## config.mk

```make
export PLATFORM = asap7
export DESIGN_NAME = bias_fetch_seq
export DESIGN_NICKNAME = d
export VERILOG_FILES = /design/src/rtl/lstm_ctrl_pkg.sv /design/src/rtl/bias_idx_cnt.sv /design/src/rtl/bias_fetch_seq.sv
export SDC_FILE = /design/constraint.sdc
export NUM_CORES = 1
export LEC_CHECK = 0
export BUFFER_PORTS_ARGS = -buffer_cell BUFx4_ASAP7_75t_R
export CAP_MARGIN = 20
export CORE_ASPECT_RATIO = 0.8
export CORE_MARGIN = 1
export CORE_UTILIZATION = 53
export CORNER = TC
export CTS_BUF_LIST = BUFx8_ASAP7_75t_R
export CTS_CLUSTER_SIZE = 30
export DETAILED_ROUTE_END_ITERATION = 8
export PLACE_DENSITY = 0.92
export SYNTH_ARGS = -nofsm -noshare
export SYNTH_HDL_FRONTEND = slang
export SYNTH_HIERARCHICAL = 1
export SYNTH_MINIMUM_KEEP_SIZE = 0
export SYNTH_SLANG_ARGS = --single-unit
export TNS_END_PERCENT = 10
```

## constraint.sdc

```tcl
# times in ps, capacitances in fF
create_clock -name clk -period 490 [get_ports clk]
set_clock_uncertainty 20 [all_clocks]
set_input_delay 49 -clock clk [delete_from_list [all_inputs] [get_ports clk]]
set_output_delay 49 -clock clk [all_outputs]
set_load 3 [all_outputs]
```

## src/rtl/lstm_ctrl_pkg.sv

```systemverilog
// Shared types and constants for the LSTM layer control blocks.
// Holds the sequencer state encoding and default ROM geometry.
package lstm_ctrl_pkg;

  typedef enum logic [1:0] {
    ST_IDLE,
    ST_FETCH,
    ST_PRESENT,
    ST_DONE
  } seq_state_e;

  localparam int SLICES_DEF    = 6;
  localparam int UNITS_NUM_DEF = 5;
  localparam int ROM_AW        = 8;

endpackage

```

## src/rtl/bias_idx_cnt.sv

```systemverilog
// Nested slice/step counter for the bias fetch sequencer.
// clear loads the step bound; advance steps slice, wrapping into step.
module bias_idx_cnt
  import lstm_ctrl_pkg::*;
#(
  parameter int SLICES  = SLICES_DEF,
  parameter int STEPS_W = 8
) (
  input  logic               clk,
  input  logic               rst,
  input  logic               clear_i,
  input  logic [STEPS_W-1:0] steps_i,
  input  logic               advance_i,
  output logic [ROM_AW-1:0]  slice_o,
  output logic [STEPS_W-1:0] step_o,
  output logic               wrap_o,
  output logic               last_o
);

  logic [ROM_AW-1:0]  slice_q, slice_d;
  logic [STEPS_W-1:0] step_q, step_d;
  logic [STEPS_W-1:0] steps_q, steps_d;

  assign wrap_o  = (slice_q == ROM_AW'(SLICES - 1));
  assign last_o  = wrap_o &&
                   (step_q == steps_q - STEPS_W'(1));
  assign slice_o = slice_q;
  assign step_o  = step_q;

  always_comb begin
    slice_d = slice_q;
    step_d  = step_q;
    steps_d = steps_q;
    if (clear_i) begin
      slice_d = '0;
      step_d  = '0;
      steps_d = steps_i;
    end else if (advance_i) begin
      if (wrap_o) begin
        slice_d = '0;
        step_d  = step_q + STEPS_W'(1);
      end else begin
        slice_d = slice_q + ROM_AW'(1);
      end
    end
  end

  always_ff @(posedge clk) begin
    if (rst) begin
      slice_q <= '0;
      step_q  <= '0;
      steps_q <= '0;
    end else begin
      slice_q <= slice_d;
      step_q  <= step_d;
      steps_q <= steps_d;
    end
  end

endmodule

```

## src/rtl/bias_fetch_seq.sv

```systemverilog
// Output-gate bias ROM sequencer: walks slices per timestep, one beat each.
// Optional stall counter output enabled by BIAS_SEQ_STALL_CNT_EN.
module bias_fetch_seq
  import lstm_ctrl_pkg::*;
#(
  parameter int D_WL      = 24,
  parameter int UNITS_NUM = UNITS_NUM_DEF,
  parameter int SLICES    = SLICES_DEF,
  parameter int STEPS_W   = 8
) (
  input  logic                      clk,
  input  logic                      rst,
  input  logic                      start,
  input  logic [STEPS_W-1:0]        num_steps,
  output logic                      busy,
  output logic                      done,
  output logic [ROM_AW-1:0]         rom_addr,
  input  logic [UNITS_NUM*D_WL-1:0] rom_data,
  output logic                      b_valid,
  input  logic                      b_ready,
  output logic [UNITS_NUM*D_WL-1:0] b_data,
  output logic [ROM_AW-1:0]         b_slice,
`ifdef BIAS_SEQ_STALL_CNT_EN
  output logic [15:0]               stall_cnt,
`endif
  output logic                      b_last
);

  localparam int DW = UNITS_NUM * D_WL;

  seq_state_e state_q, state_d;

  logic [DW-1:0]     data_q, data_d;
  logic [ROM_AW-1:0] bslice_q, bslice_d;
  logic              last_q, last_d;
  logic              valid_q, valid_d;

  logic              cnt_clear, cnt_adv, start_acc;
  logic [ROM_AW-1:0] slice;
  logic [STEPS_W-1:0] step;
  logic              wrap, last;

  bias_idx_cnt #(
    .SLICES  (SLICES),
    .STEPS_W (STEPS_W)
  ) u_idx (
    .clk       (clk),
    .rst       (rst),
    .clear_i   (cnt_clear),
    .steps_i   (num_steps),
    .advance_i (cnt_adv),
    .slice_o   (slice),
    .step_o    (step),
    .wrap_o    (wrap),
    .last_o    (last)
  );

  always_comb begin
    state_d   = state_q;
    data_d    = data_q;
    bslice_d  = bslice_q;
    last_d    = last_q;
    valid_d   = valid_q;
    cnt_clear = 1'b0;
    cnt_adv   = 1'b0;
    start_acc = 1'b0;
    rom_addr  = '0;
    unique case (state_q)
      ST_IDLE: begin
        if (start) begin
          start_acc = 1'b1;
          if (num_steps != '0) begin
            cnt_clear = 1'b1;
            state_d   = ST_FETCH;
          end else begin
            state_d   = ST_DONE;
          end
        end
      end
      ST_FETCH: begin
        rom_addr = slice;
        data_d   = rom_data;
        bslice_d = slice;
        last_d   = last;
        valid_d  = 1'b1;
        state_d  = ST_PRESENT;
      end
      ST_PRESENT: begin
        if (b_ready) begin
          valid_d = 1'b0;
          if (last_q) begin
            state_d = ST_DONE;
          end else begin
            cnt_adv = 1'b1;
            state_d = ST_FETCH;
          end
        end
      end
      ST_DONE: begin
        state_d = ST_IDLE;
      end
      default: state_d = ST_IDLE;
    endcase
  end

  always_ff @(posedge clk) begin
    if (rst) begin
      state_q  <= ST_IDLE;
      data_q   <= '0;
      bslice_q <= '0;
      last_q   <= 1'b0;
      valid_q  <= 1'b0;
    end else begin
      state_q  <= state_d;
      data_q   <= data_d;
      bslice_q <= bslice_d;
      last_q   <= last_d;
      valid_q  <= valid_d;
    end
  end

  assign busy    = (state_q == ST_FETCH) ||
                   (state_q == ST_PRESENT);
  assign done    = (state_q == ST_DONE);
  assign b_valid = valid_q;
  assign b_data  = data_q;
  assign b_slice = bslice_q;
  assign b_last  = last_q;

`ifdef BIAS_SEQ_STALL_CNT_EN
  logic [15:0] stall_q, stall_d;

  // Saturating count of PRESENT cycles with the datapath stalled.
  always_comb begin
    stall_d = stall_q;
    if (start_acc) begin
      stall_d = '0;
    end else if (state_q == ST_PRESENT && !b_ready &&
                 stall_q != 16'hFFFF) begin
      stall_d = stall_q + 16'd1;
    end
  end

  always_ff @(posedge clk) begin
    if (rst) begin
      stall_q <= '0;
    end else begin
      stall_q <= stall_d;
    end
  end

  assign stall_cnt = stall_q;
`else
  logic unused_ok;
  assign unused_ok = start_acc ^ wrap ^ (^step);
`endif

endmodule

```

Yosys cells after proc, flatten, opt, wreduce, memory -nomap -nowiden
Index checks and enable logic that the tools add are counted.
W data, S select, Z words.
{ "word_totals": {"output_inout_bits": 140, "latchBits": 0, "romBits": 0, "ramBits": 0, "regBits": 156, "memories": 0} }
{ "op_classes": {"reduce_logical": 9, "shifts": 0, "addsub": 3, "eq_ne": 7, "bitwise_logic": 0, "muxes": 15, "order_cmp": 0, "multipliers": 0, "div_mod_pow": 0} }
{ "ops": {"columns": ["cell", "count"], "rows": [
  ["$add A8 B1 Y8 const B", 2],
  ["$mux W8", 2],
  ["$eq A8 B3 Y1 const B", 1],
  ["$eq A8 B8 Y1", 1],
  ["$mux W2", 4],
  ["$pmux W2 S4", 1],
  ["$reduce_bool A8 Y1", 1],
  ["$sub A8 B1 Y8 const B", 1],
  ["$mux W1", 7],
  ["$reduce_and A2 Y1", 3],
  ["$eq A2 B2 Y1 const B", 2],
  ["$ne A2 B2 Y1 const B", 2],
  ["$eq A2 B1 Y1 const B", 1],
  ["$logic_not A2 Y1", 1],
  ["$pmux W1 S2", 1],
  ["$reduce_bool A2 Y1", 1],
  ["$reduce_or A2 Y1", 1],
  ["$logic_and A1 B1 Y1", 1],
  ["$logic_or A1 B1 Y1", 1]
]} }

Depth between registers and ports, before layout
Gate-level depths: netlist (run 1).
{ "logic_depth": {"depth_word": 5, "depth_mapped": 9} }

By module
The synthesis (run 1) kept the hierarchy.
{ "modules_own_cells": {"columns": ["module", "cells_per_inst", "area_per_inst_um2", "instances", "seq_area_each_um2"], "rows": [
  ["bias_fetch_seq", 609, 78.615, 1, 38.491],
  ["bias_idx_cnt", 156, 20.018, 1, 6.998]
]} }

Worst setup path before layout (run 1)
No wires, ideal clock.
{ "synth_path": {"path_kind": "register to register", "start": "register state_q[1]", "end": "register u_idx.slice_q[7] (netlist: u_idx/slice_o[7])", "stages_incl_launch_ff": 10, "arrival_ps": 330.9, "slack_ps": 121.9, "required_ps": 452.8, "path_cell_list": "DFFHQNx1 > INVx3 > BUFx12f > AND2x2 > AND3x1 > INVx2 > OR5x2 > OR4x1 > XNOR2x1 > AND2x2"} }
{ "synth_via": {"word_cells_on_any_way": 5, "classes_between": "1 x eq/ne; 2 x mux; 2 x reduce/logical"} }
{ "synth_lines": {"columns": ["element", "line", "rtl"], "rows": [
  ["from (decl)", "bias_fetch_seq.sv:31", "seq_state_e state_q, state_d;"],
  ["from (signal assigned)", "bias_fetch_seq.sv:114", "state_q <= state_d;"],
  ["$eq A2 B2 Y1", "bias_fetch_seq.sv:68", "unique case (state_q)"],
  ["$mux W1", "bias_fetch_seq.sv:68", null],
  ["named net cnt_adv", "bias_fetch_seq.sv:38", "logic cnt_clear, cnt_adv, start_acc;"],
  ["to (signal assigned)", "bias_idx_cnt.sv:54", "slice_q <= slice_d;"],
  ["to (decl)", "bias_idx_cnt.sv:20", "logic [ROM_AW-1:0] slice_q, slice_d;"]
]} }
The timed path passes the listed nets, and every way through them passes these cells.
A chain may end at the register's enable or synchronous reset.

Worst setup path in the final report (run 1)
{ "layout_path": {"start": "register state_q[1]", "end": "output busy"} }
{ "layout_via": {"elab_chain_cells": 2, "word_cells_on_any_way": 3, "classes_between": "2 x eq/ne; 1 x reduce/logical"} }
{ "layout_rtl": {"columns": ["element", "line", "rtl"], "rows": [
  ["$eq A2 B1 Y1 / $eq A2 B2 Y1 (equally long branches)", "bias_fetch_seq.sv:122, bias_fetch_seq.sv:123", null],
  ["$logic_or A1 B1 Y1 *", "bias_fetch_seq.sv:122", "assign busy = (state_q == ST_FETCH) ||"],
  ["to (decl)", "bias_fetch_seq.sv:15", "output logic busy,"]
]} }
Mark *: on every way between the ends. The rest lies on a longest branch, timed or not.

==> results.py, run 1 <==
metrics = {
    "outcome": {
        "status": "finished with violations",
        "failed_checks": "slew limit",
    },
    "finish": {
        "final_area_um2": 129,
        "drive_gt1_share_pct": 49.5,
        "final_util_pct": 71.6,
        "instances_no_fill": 1098,
        "diodes": 0,
        "area_growth_pct": 31.0,
        "final_common_cell": "BUFx4",
        "nNetsFinal": 1130,
        "layout_common_cells": "BUFx4 (271), DFFHQNx1 (155), INVx1 (147)",
    },
    "place": {
        "placedCellCount": 1066,
        "place_area_um2": 124,
        "place_hpwl_mm": 1.73,
        "gp_congestion": 0.580,
        "port_buffers": 271,
        "place_ws_ps": 111,
    },
    "cts": {
        "clkTransAtPathRegs_ps": 19,
        "postCtsSetupBuffers": 0,
        "clk_latency_ps": 64,
        "clock-sinks": 156,
        "htreeDepth": 4,
        "cts_tree": "built",
        "root_buffer": "BUFx8",
        "clock_path_buffers": 2,
        "cts_buffers": 17,
    },
    "route": {
        "routed_wl_mm": 2.41,
        "wl_m4_um": 346,
        "top_layer": "M5",
        "drtAntennaViolNets": 0,
        "drc": 0,
        "vias": 8023,
        "drtIter0Drc": 187,
        "route.m3.wl_mm": 1.05,
        "wl_m2_um": 877,
        "viasPerCell": 7.31,
        "firstDrtPassIters": 4,
        "wire_per_inst_um": 2.19,
    },
    "logic_synthesis": {
        "syn_inst": 763,
        "avgSynthCellArea_um2": 0.129,
        "syn_area_um2": 98.5,
        "synth_warnings": 33,
        "synth_nets": 895,
    },
    "worst_hold_path": {
        "worstHoldStart": "b_ready",
        "hp-class": "input pin to flip-flop",
    },
    "power_and_ir_drop": {
        "power_frac_comb_pct": 27.9,
        "p_seq_share_pct": 44.0,
        "peakVddDrop_uv": 3840,
        "p_sw_mw": 0.305,
        "p_int_mw": 0.724,
        "switching_share_pct": 29.7,
        "clkPwrFrac_pct": 28.2,
        "power_mw": 1.03,
        "powerDensity_mw_per_mm2": 7970,
        "leakagePower_nw": 129,
    },
    "setup_path": {
        "required_ps": 421,
        "cp_slowest_cell": "DFFHQNx1",
        "arrival_ps": 342,
        "endpoint_kind": "output port",
        "cp_slowest_stage_delay_ps": 104,
        "r2r-start": "state_q[1]",
        "regToRegSetupSlack_ps": 85,
        "path_max_fanout": 45,
        "crit_start": "state_q[1]",
        "critical_path_class": "flip-flop to output port",
        "start_kind": "flip-flop",
        "cp_cell_sequence": "AND2x2 -> OR2x2 -> BUFx4",
    },
    "timing": {
        "final_hold_viol_count": 0,
        "fmax_mhz": 2430,
        "setup_tns_ps": 0,
        "rsz0062_at_grt": "false",
        "layout_worst_path_cycle_share_pct": 83.9,
        "worst_slew_pin_slew_ps": 363,
        "finalSetupViolCount": 0,
        "period_minus_slack_ps": 411,
        "finalMaxSlewViolations": 129,
        "max_slew_margin_pct": -13.4,
        "finalWorstSetupSlack_ps": 78.8,
        "whs_ps": 5.73,
    },
    "die": {
        "chipWidth_um": 17.2,
        "core_um2": 180,
        "pin_count": 272,
        "die_h_um": 14.2,
        "die_area_um2": 245,
        "num_rows": 44,
        "initial_utilization_pct": 54.7,
    },
    "global_routing": {
        "first_global_vias": 7222,
        "grt-ovfl-total": 0,
        "grt.total_usage_pct": 11.8,
        "grt_max_degree": 131,
        "grt_pass1_wl_mm": 3.70,
    },
    "run": {
        "drv_cap": 0,
    },
}
path summary, 6_finish.rpt:
check                     endpoint  depth (start not counted)
setup reg to reg        b_data[95]                          4
hold reg to reg   u_idx/steps_q[7]                          2
setup / recovery              busy                          3
hold / removal          state_q[0]                          2
worst max-delay path: cells and delay by family (launching register included):
family                 cells  cell delay [ps]
AND/OR/NAND/NOR            2              142
buffers and inverters      1               28
flip-flops                 1              104
sequential cells by signal (all words and copies together), names as in the netlist:
register	cells
u_idx/steps_q	8
b_last	1
state_q	2
u_idx/step_o	8
b_valid	1
b_slice	8
u_idx/slice_o	8
b_data	120
metal layers:
layer  up-vias  track usage [%]
M7           -                0
M2        4174             26.8
M5           0             3.74
M1        3035                -
M6           0                0
M4         170             6.26
M3         644             21.2
area by class of cell:
class | count | area, µm²
multi-input combinational | 389 | 40.3
fill | 872 | 51.1
timing repair buffer | 280 | 28.7
sequential | 156 | 45.5
clock buffer | 17 | 2.97
clock inverter | 14 | 2.17
inverter | 154 | 6.91
tap | 88 | 2.57
timing repair:
item / CTS / global route
hold endpoints to repair: 8 / 0
gates resized for setup: 0 / 0
hold buffers: 1 / 0
power groups by stage:
| stage | sequential, mW | clock, mW | combinational [mW] |
|---|---|---|---|
| final | 0.453 | 0.290 | 0.287 |
| after global routing | 0.454 | 0.303 | 0.297 |
| after CTS | 0.453 | 0.291 | 0.286 |
| after detailed placement | 0.467 | 0 | 0.285 |
| after global placement | 0.466 | 0 | 0.283 |
| after floorplan | 0.464 | 0 | 0.188 |
Power figures use the tool's default switching activity.
==> run 2, diff against run 1 <==
- CORE_UTILIZATION: 53 -> 48
- PLACE_DENSITY: 0.92 -> 0.88
- clock period: 490 -> 350 ps (I/O delays scaled with it)
==> run 2 against run 1 <==
Compared with the run above:
- the run ends with setup timing unresolved
- clock power is 48% higher
- clock-buffer cell count did not move
- setup slack worse by 100 ps
- register-to-register slack got worse by 70 ps
- worst hold slack got worse by 0.60 ps
- largest cell class unchanged
- die area up 9.0%
- critical path depth is the same
- sequential power increased by 39%
- final area is 2.2% higher
- first-iteration DRC count up 47%
- via count is 1.5% lower
==> results.py, run 2 (synthesis gave the netlist of run 1 again) <==
metrics = {
    "die": {
        "core_um2": 203,
        "initial_utilization_pct": 48.6,
        "die_h_um": 14.8,
        "die_area_um2": 267,
        "pin_count": 272,
        "num_rows": 47,
        "chipWidth_um": 18.0,
    },
    "power_and_ir_drop": {
        "p_int_mw": 1.02,
        "p_sw_mw": 0.445,
        "power_frac_comb_pct": 27.8,
        "clkPwrFrac_pct": 29.2,
        "leakagePower_nw": 132,
        "powerDensity_mw_per_mm2": 11100,
        "p_seq_share_pct": 43.0,
        "switching_share_pct": 30.3,
        "power_mw": 1.47,
        "peakVddDrop_uv": 7410,
    },
    "setup_path": {
        "critical_path_class": "flip-flop to output port",
        "reg2reg_depth": 5,
        "arrival_ps": 318,
        "start_kind": "flip-flop",
        "endpoint_kind": "output port",
        "required_ps": 295,
        "path_max_fanout": 110,
    },
    "route": {
        "drtIter0Drc": 275,
        "drtAntennaViolNets": 0,
        "vias": 7901,
        "drc": 0,
        "firstDrtPassIters": 4,
        "wire_per_inst_um": 2.13,
        "routed_wl_mm": 2.40,
        "viasPerCell": 7.04,
    },
    "finish": {
        "diodes": 0,
        "nNetsFinal": 1148,
        "final_area_um2": 132,
        "fillers": 964,
        "final_common_cell": "BUFx4",
        "area_growth_pct": 33.9,
        "largest_reg_flops": 120,
        "drive_gt1_share_pct": 50.5,
        "layout_common_cells": "BUFx4 (271), DFFHQNx1 (154), INVx1 (148)",
    },
    "timing": {
        "finalWorstSetupSlack_ps": -23.0,
        "finalSetupViolCount": 1,
        "fmax_mhz": 2680,
        "rsz0062_at_grt": "false",
        "max_slew_margin_pct": 27.3,
        "period_minus_slack_ps": 373,
        "worst_slew_pin_slew_ps": 233,
        "layout_worst_path_cycle_share_pct": 107,
        "final_hold_viol_count": 0,
        "finalMaxSlewViolations": 0,
    },
    "cts": {
        "clock_path_buffers": 2,
        "clk_latency_ps": 64,
        "htreeDepth": 4,
        "cts_buffers": 17,
        "root_buffer": "BUFx8",
        "cts_tree": "built",
        "clock-sinks": 156,
        "clkTransAtPathRegs_ps": 20,
    },
    "global_routing": {
        "grt-ovfl-total": 0,
        "grt-busiest-layer": "M2",
        "grt_use_m3_pct": 18.4,
        "grt_max_degree": 131,
        "grt_pass1_wl_mm": 3.63,
        "grt.total_usage_pct": 10.5,
        "first_global_vias": 7111,
        "grtUsagem4_pct": 5.04,
        "use_m2_pct": 24.5,
    },
    "outcome": {
        "status": "finished with violations",
        "failed_checks": "setup timing",
    },
    "worst_hold_path": {
        "hold_path_depth": 4,
        "hp-class": "input pin to flip-flop",
    },
    "run": {
        "drv_cap": 0,
    },
    "place": {
        "gp_congestion": 0.560,
        "place_area_um2": 125,
        "port_buffers": 271,
        "place_hpwl_mm": 1.65,
    },
}
[run 2: changes by cell type in the layout (fill, tap and decap cells not counted), sizes merged]
cell	previous run	this run
INV	164	163
CKINVDC	4	6
BUF	297	315
[run 2: power by group through the flow]
stage	Sequential [mW]	Clock [mW]	Combinational [mW]
after floorplan	0.650	0	0.263
after global placement	0.651	0	0.399
after detailed placement	0.652	0	0.401
after CTS	0.632	0.432	0.406
after global routing	0.632	0.450	0.423
final	0.631	0.429	0.408
[run 2: layout make-up]
type / instances / area (µm²) / area share, %
inverter: 154 / 6.91 / 5.24
multi-input combinational: 389 / 40.4 / 30.6
tap: 94 / 2.74 / 2.08
sequential: 156 / 45.5 / 34.5
timing repair buffer: 298 / 30.5 / 23.1
clock buffer: 17 / 2.97 / 2.25
clock inverter: 15 / 2.89 / 2.19
[run 2: routing by layer]
metal	wire, µm	share of wire (%)
M7	0	0
M6	0	0
M5	147	6.1
M4	332	14
M3	1040	43
M2	879	37
[run 2: per-stage QoR]
step	setup TNS [ps]	cells	worst slack, ps	hold slack (ps)	util, %
after CTS	0	1122	22.2	4.23	64.8
after global routing	0	1123	17.0	1.78	65.0
final	-23.0	1123	-23.0	5.13	65.0
after global placement	0	1078	31.1	51.0	61.5
after floorplan	0	763	1.30	25.4	-
after detailed placement	0	1078	28.0	52.0	61.5
[run 2: worst max-delay path, cell delays in order, from the launching register on]
cell and delay [ps]:
DFFHQNx3 77, BUFx8 45, NOR2x1 26, BUFx4 36
[run 2: what timing repair did]
| item | in CTS | in global routing |
|---|---|---|
| setup endpoints to repair | 0 | 1 |
| resized for setup | 0 | 1 |
| endpoints found under the hold margin | 11 | 0 |
| hold buffers | 12 | 0 |
| setup buffers | 0 | 0 |
[run 2: worst paths after layout]
kind / from / end / slack [ps]
worst max-delay path: state_q[0] / done / -23
worst min-delay path: b_ready / state_q[1] / 5
worst max register to register: state_q[1] / b_slice[1] / 14
worst min register to register: u_idx/steps_q[7] / u_idx/steps_q[7] / 53
==> run 3, diff against run 2 <==
- REMOVE_ABC_BUFFERS: default -> 1
==> run 3 against run 2 <==
Compared with the run above:
- the flow now finishes without violations
- non-clock buffer count rose by 2
- setup slack improved by 46 ps
- combinational power barely moved
- wire length rose by 1.0%
- clock-buffer cell count rose by 1
- first-iteration DRC count rose by 9.8%
- worst hold slack improved by 0.43 ps
- utilization fell by 0.20 points
- critical path type is now flip-flop to flip-flop
==> results.py, run 3 (synthesis gave the netlist of run 1 again) <==
metrics = {
    "global_routing": {
        "grt.total_usage_pct": 10.8,
        "grt_pass1_wl_mm": 3.70,
        "grt-ovfl-total": 0,
        "grt_max_degree": 131,
        "first_global_vias": 7308,
    },
    "setup_path": {
        "regToRegSetupSlack_ps": 23,
        "cp_slowest_stage_delay_ps": 67,
        "required_ps": 391,
        "critical_path_class": "flip-flop to flip-flop",
        "reg2reg_depth": 7,
        "crit_top_cell": "OA211x2",
        "cp_cell_sequence": "AND4x2 -> AND3x1 -> XOR2x2 -> AO32x1 -> OA211x2 -> OR3x1 -> OA211x2",
        "start_kind": "flip-flop",
        "critPathTopFamily": "simple AND/OR/NAND/NOR gates",
        "arrival_ps": 368,
        "endpoint_kind": "flip-flop",
        "rr_endpoint": "b_last",
        "critPathBufInv": 0,
        "cp_slowest_cell": "DFFHQNx1",
        "path_max_fanout": 4,
        "r2r-start": "u_idx/steps_q[1]",
    },
    "route": {
        "vias": 8035,
        "drc": 0,
        "drtAntennaViolNets": 0,
        "viasPerCell": 7.14,
        "drtIter0Drc": 302,
        "route.m3.wl_mm": 1.02,
        "wl_m4_um": 400,
        "routed_wl_mm": 2.42,
        "firstDrtPassIters": 4,
        "wl_m2_um": 865,
        "wire_per_inst_um": 2.15,
    },
    "cts": {
        "clkTransAtPathRegs_ps": 20,
        "htreeDepth": 4,
        "root_buffer": "BUFx8",
        "clock-sinks": 156,
        "clock_path_buffers": 2,
        "cts_tree": "built",
        "cts_buffers": 17,
        "clk_latency_ps": 66,
    },
    "finish": {
        "drive_gt1_share_pct": 50.5,
        "final_area_um2": 132,
        "multiInputGateArea_um2": 40.4,
        "final_common_cell": "BUFx4",
        "area_growth_pct": 33.5,
        "diodes": 0,
        "regArea_um2": 45.5,
        "fillers": 951,
        "nNetsFinal": 1150,
        "largest_reg_flops": 120,
        "layout_common_cells": "BUFx4 (271), DFFHQNx1 (155), INVx1 (147)",
    },
    "timing": {
        "final_hold_viol_count": 0,
        "fmax_mhz": 3050,
        "worst_slew_pin_slew_ps": 254,
        "rsz0062_at_grt": "false",
        "finalSetupViolCount": 0,
        "max_slew_margin_pct": 20.6,
        "period_minus_slack_ps": 327,
        "setup_tns_ps": 0,
        "layout_worst_path_cycle_share_pct": 93.6,
        "finalMaxSlewViolations": 0,
    },
    "worst_hold_path": {
        "worstHoldStart": "rom_data[108]",
        "hp-class": "input pin to flip-flop",
        "hold_end": "b_data[108]",
        "hold_path_depth": 3,
    },
    "power_and_ir_drop": {
        "p_seq_share_pct": 42.8,
        "p_sw_mw": 0.444,
        "p_int_mw": 1.03,
        "power_frac_comb_pct": 27.7,
        "powerDensity_mw_per_mm2": 11200,
        "clkPwrFrac_pct": 29.5,
        "peakVddDrop_uv": 6910,
        "switching_share_pct": 30.1,
        "leakagePower_nw": 132,
    },
    "die": {
        "die_h_um": 14.8,
        "pin_count": 272,
        "initial_utilization_pct": 48.6,
        "chipWidth_um": 18.0,
        "core_um2": 203,
        "die_area_um2": 267,
        "num_rows": 47,
    },
    "outcome": {
        "status": "complete, no violations",
    },
    "place": {
        "port_buffers": 271,
        "place_area_um2": 125,
        "gp_congestion": 0.574,
        "place_hpwl_mm": 1.69,
    },
    "run": {
        "drv_cap": 0,
    },
}
-- run 3: worst max-delay path by stage --
stage | start | endpoint | cells past startpoint
floorplan | state_q[0] | busy | 3
global placement | state_q[0] | u_idx/slice_o[1] | 5
detailed placement | state_q[0] | u_idx/slice_o[1] | 5
CTS | state_q[0] | u_idx/slice_o[1] | 5
global route | u_idx/steps_q[1] | b_last | 7
finish | u_idx/steps_q[1] | b_last | 7
-- run 3: timing repair --
item / CTS / global route
setup endpoints to repair: 1 / 0
gates resized for setup: 1 / 0
setup buffers: 0 / 0
endpoints found under the hold margin: 11 / 0
hold buffers: 12 / 0
-- run 3: worst reg2reg max path, stage by stage, from the launching register on --
cell and delay, ps:
DFFHQNx1 67, AND4x2 47, AND3x1 35, XOR2x2 30, AO32x1 31, OA211x2 31, OR3x1 29, OA211x2 36
-- run 3: final cells by class --
type                       instances  share of cell area (%)
sequential                       156                    34.6
multi-input combinational        389                    30.7
timing repair buffer             300                    23.2
inverter                         154                    5.25
clock buffer                      18                    2.39
tap                               94                    2.08
clock inverter                    14                    1.78
-- run 3: power by group through the flow --
stage / Combinational, mW / Sequential [mW] / Clock, mW
global route: 0.424 / 0.633 / 0.453
finish: 0.408 / 0.631 / 0.435
floorplan: 0.238 / 0.662 / 0
global placement: 0.401 / 0.651 / 0
detailed placement: 0.404 / 0.652 / 0
CTS: 0.409 / 0.632 / 0.438
-- run 3: metal layers --
layer  track usage [%]  vias up  part of all wire, %
M1                   -     3074                    -
M4                6.34      145                   17
M3                18.7      705                   42
M2                24.4     4109                   36
M5                3.95        2                  5.4
M7                   0        -                    0
M6                   0        0                    0
-- run 3: through the flow --
stage	instances	hold WS [ps]	util [%]	power [mW]	setup slack, ps
6_report	1125	5.56	64.8	1.47	22.5
5_1_grt	1125	2.64	64.8	1.51	15.3
4_1_cts	1125	3.27	64.8	1.48	8.64
3_5_place_dp	1081	51.3	61.7	1.06	15.5
3_3_place_gp	1081	51.1	61.7	1.05	18.5
2_1_floorplan	699	12.2	-	0.900	-349
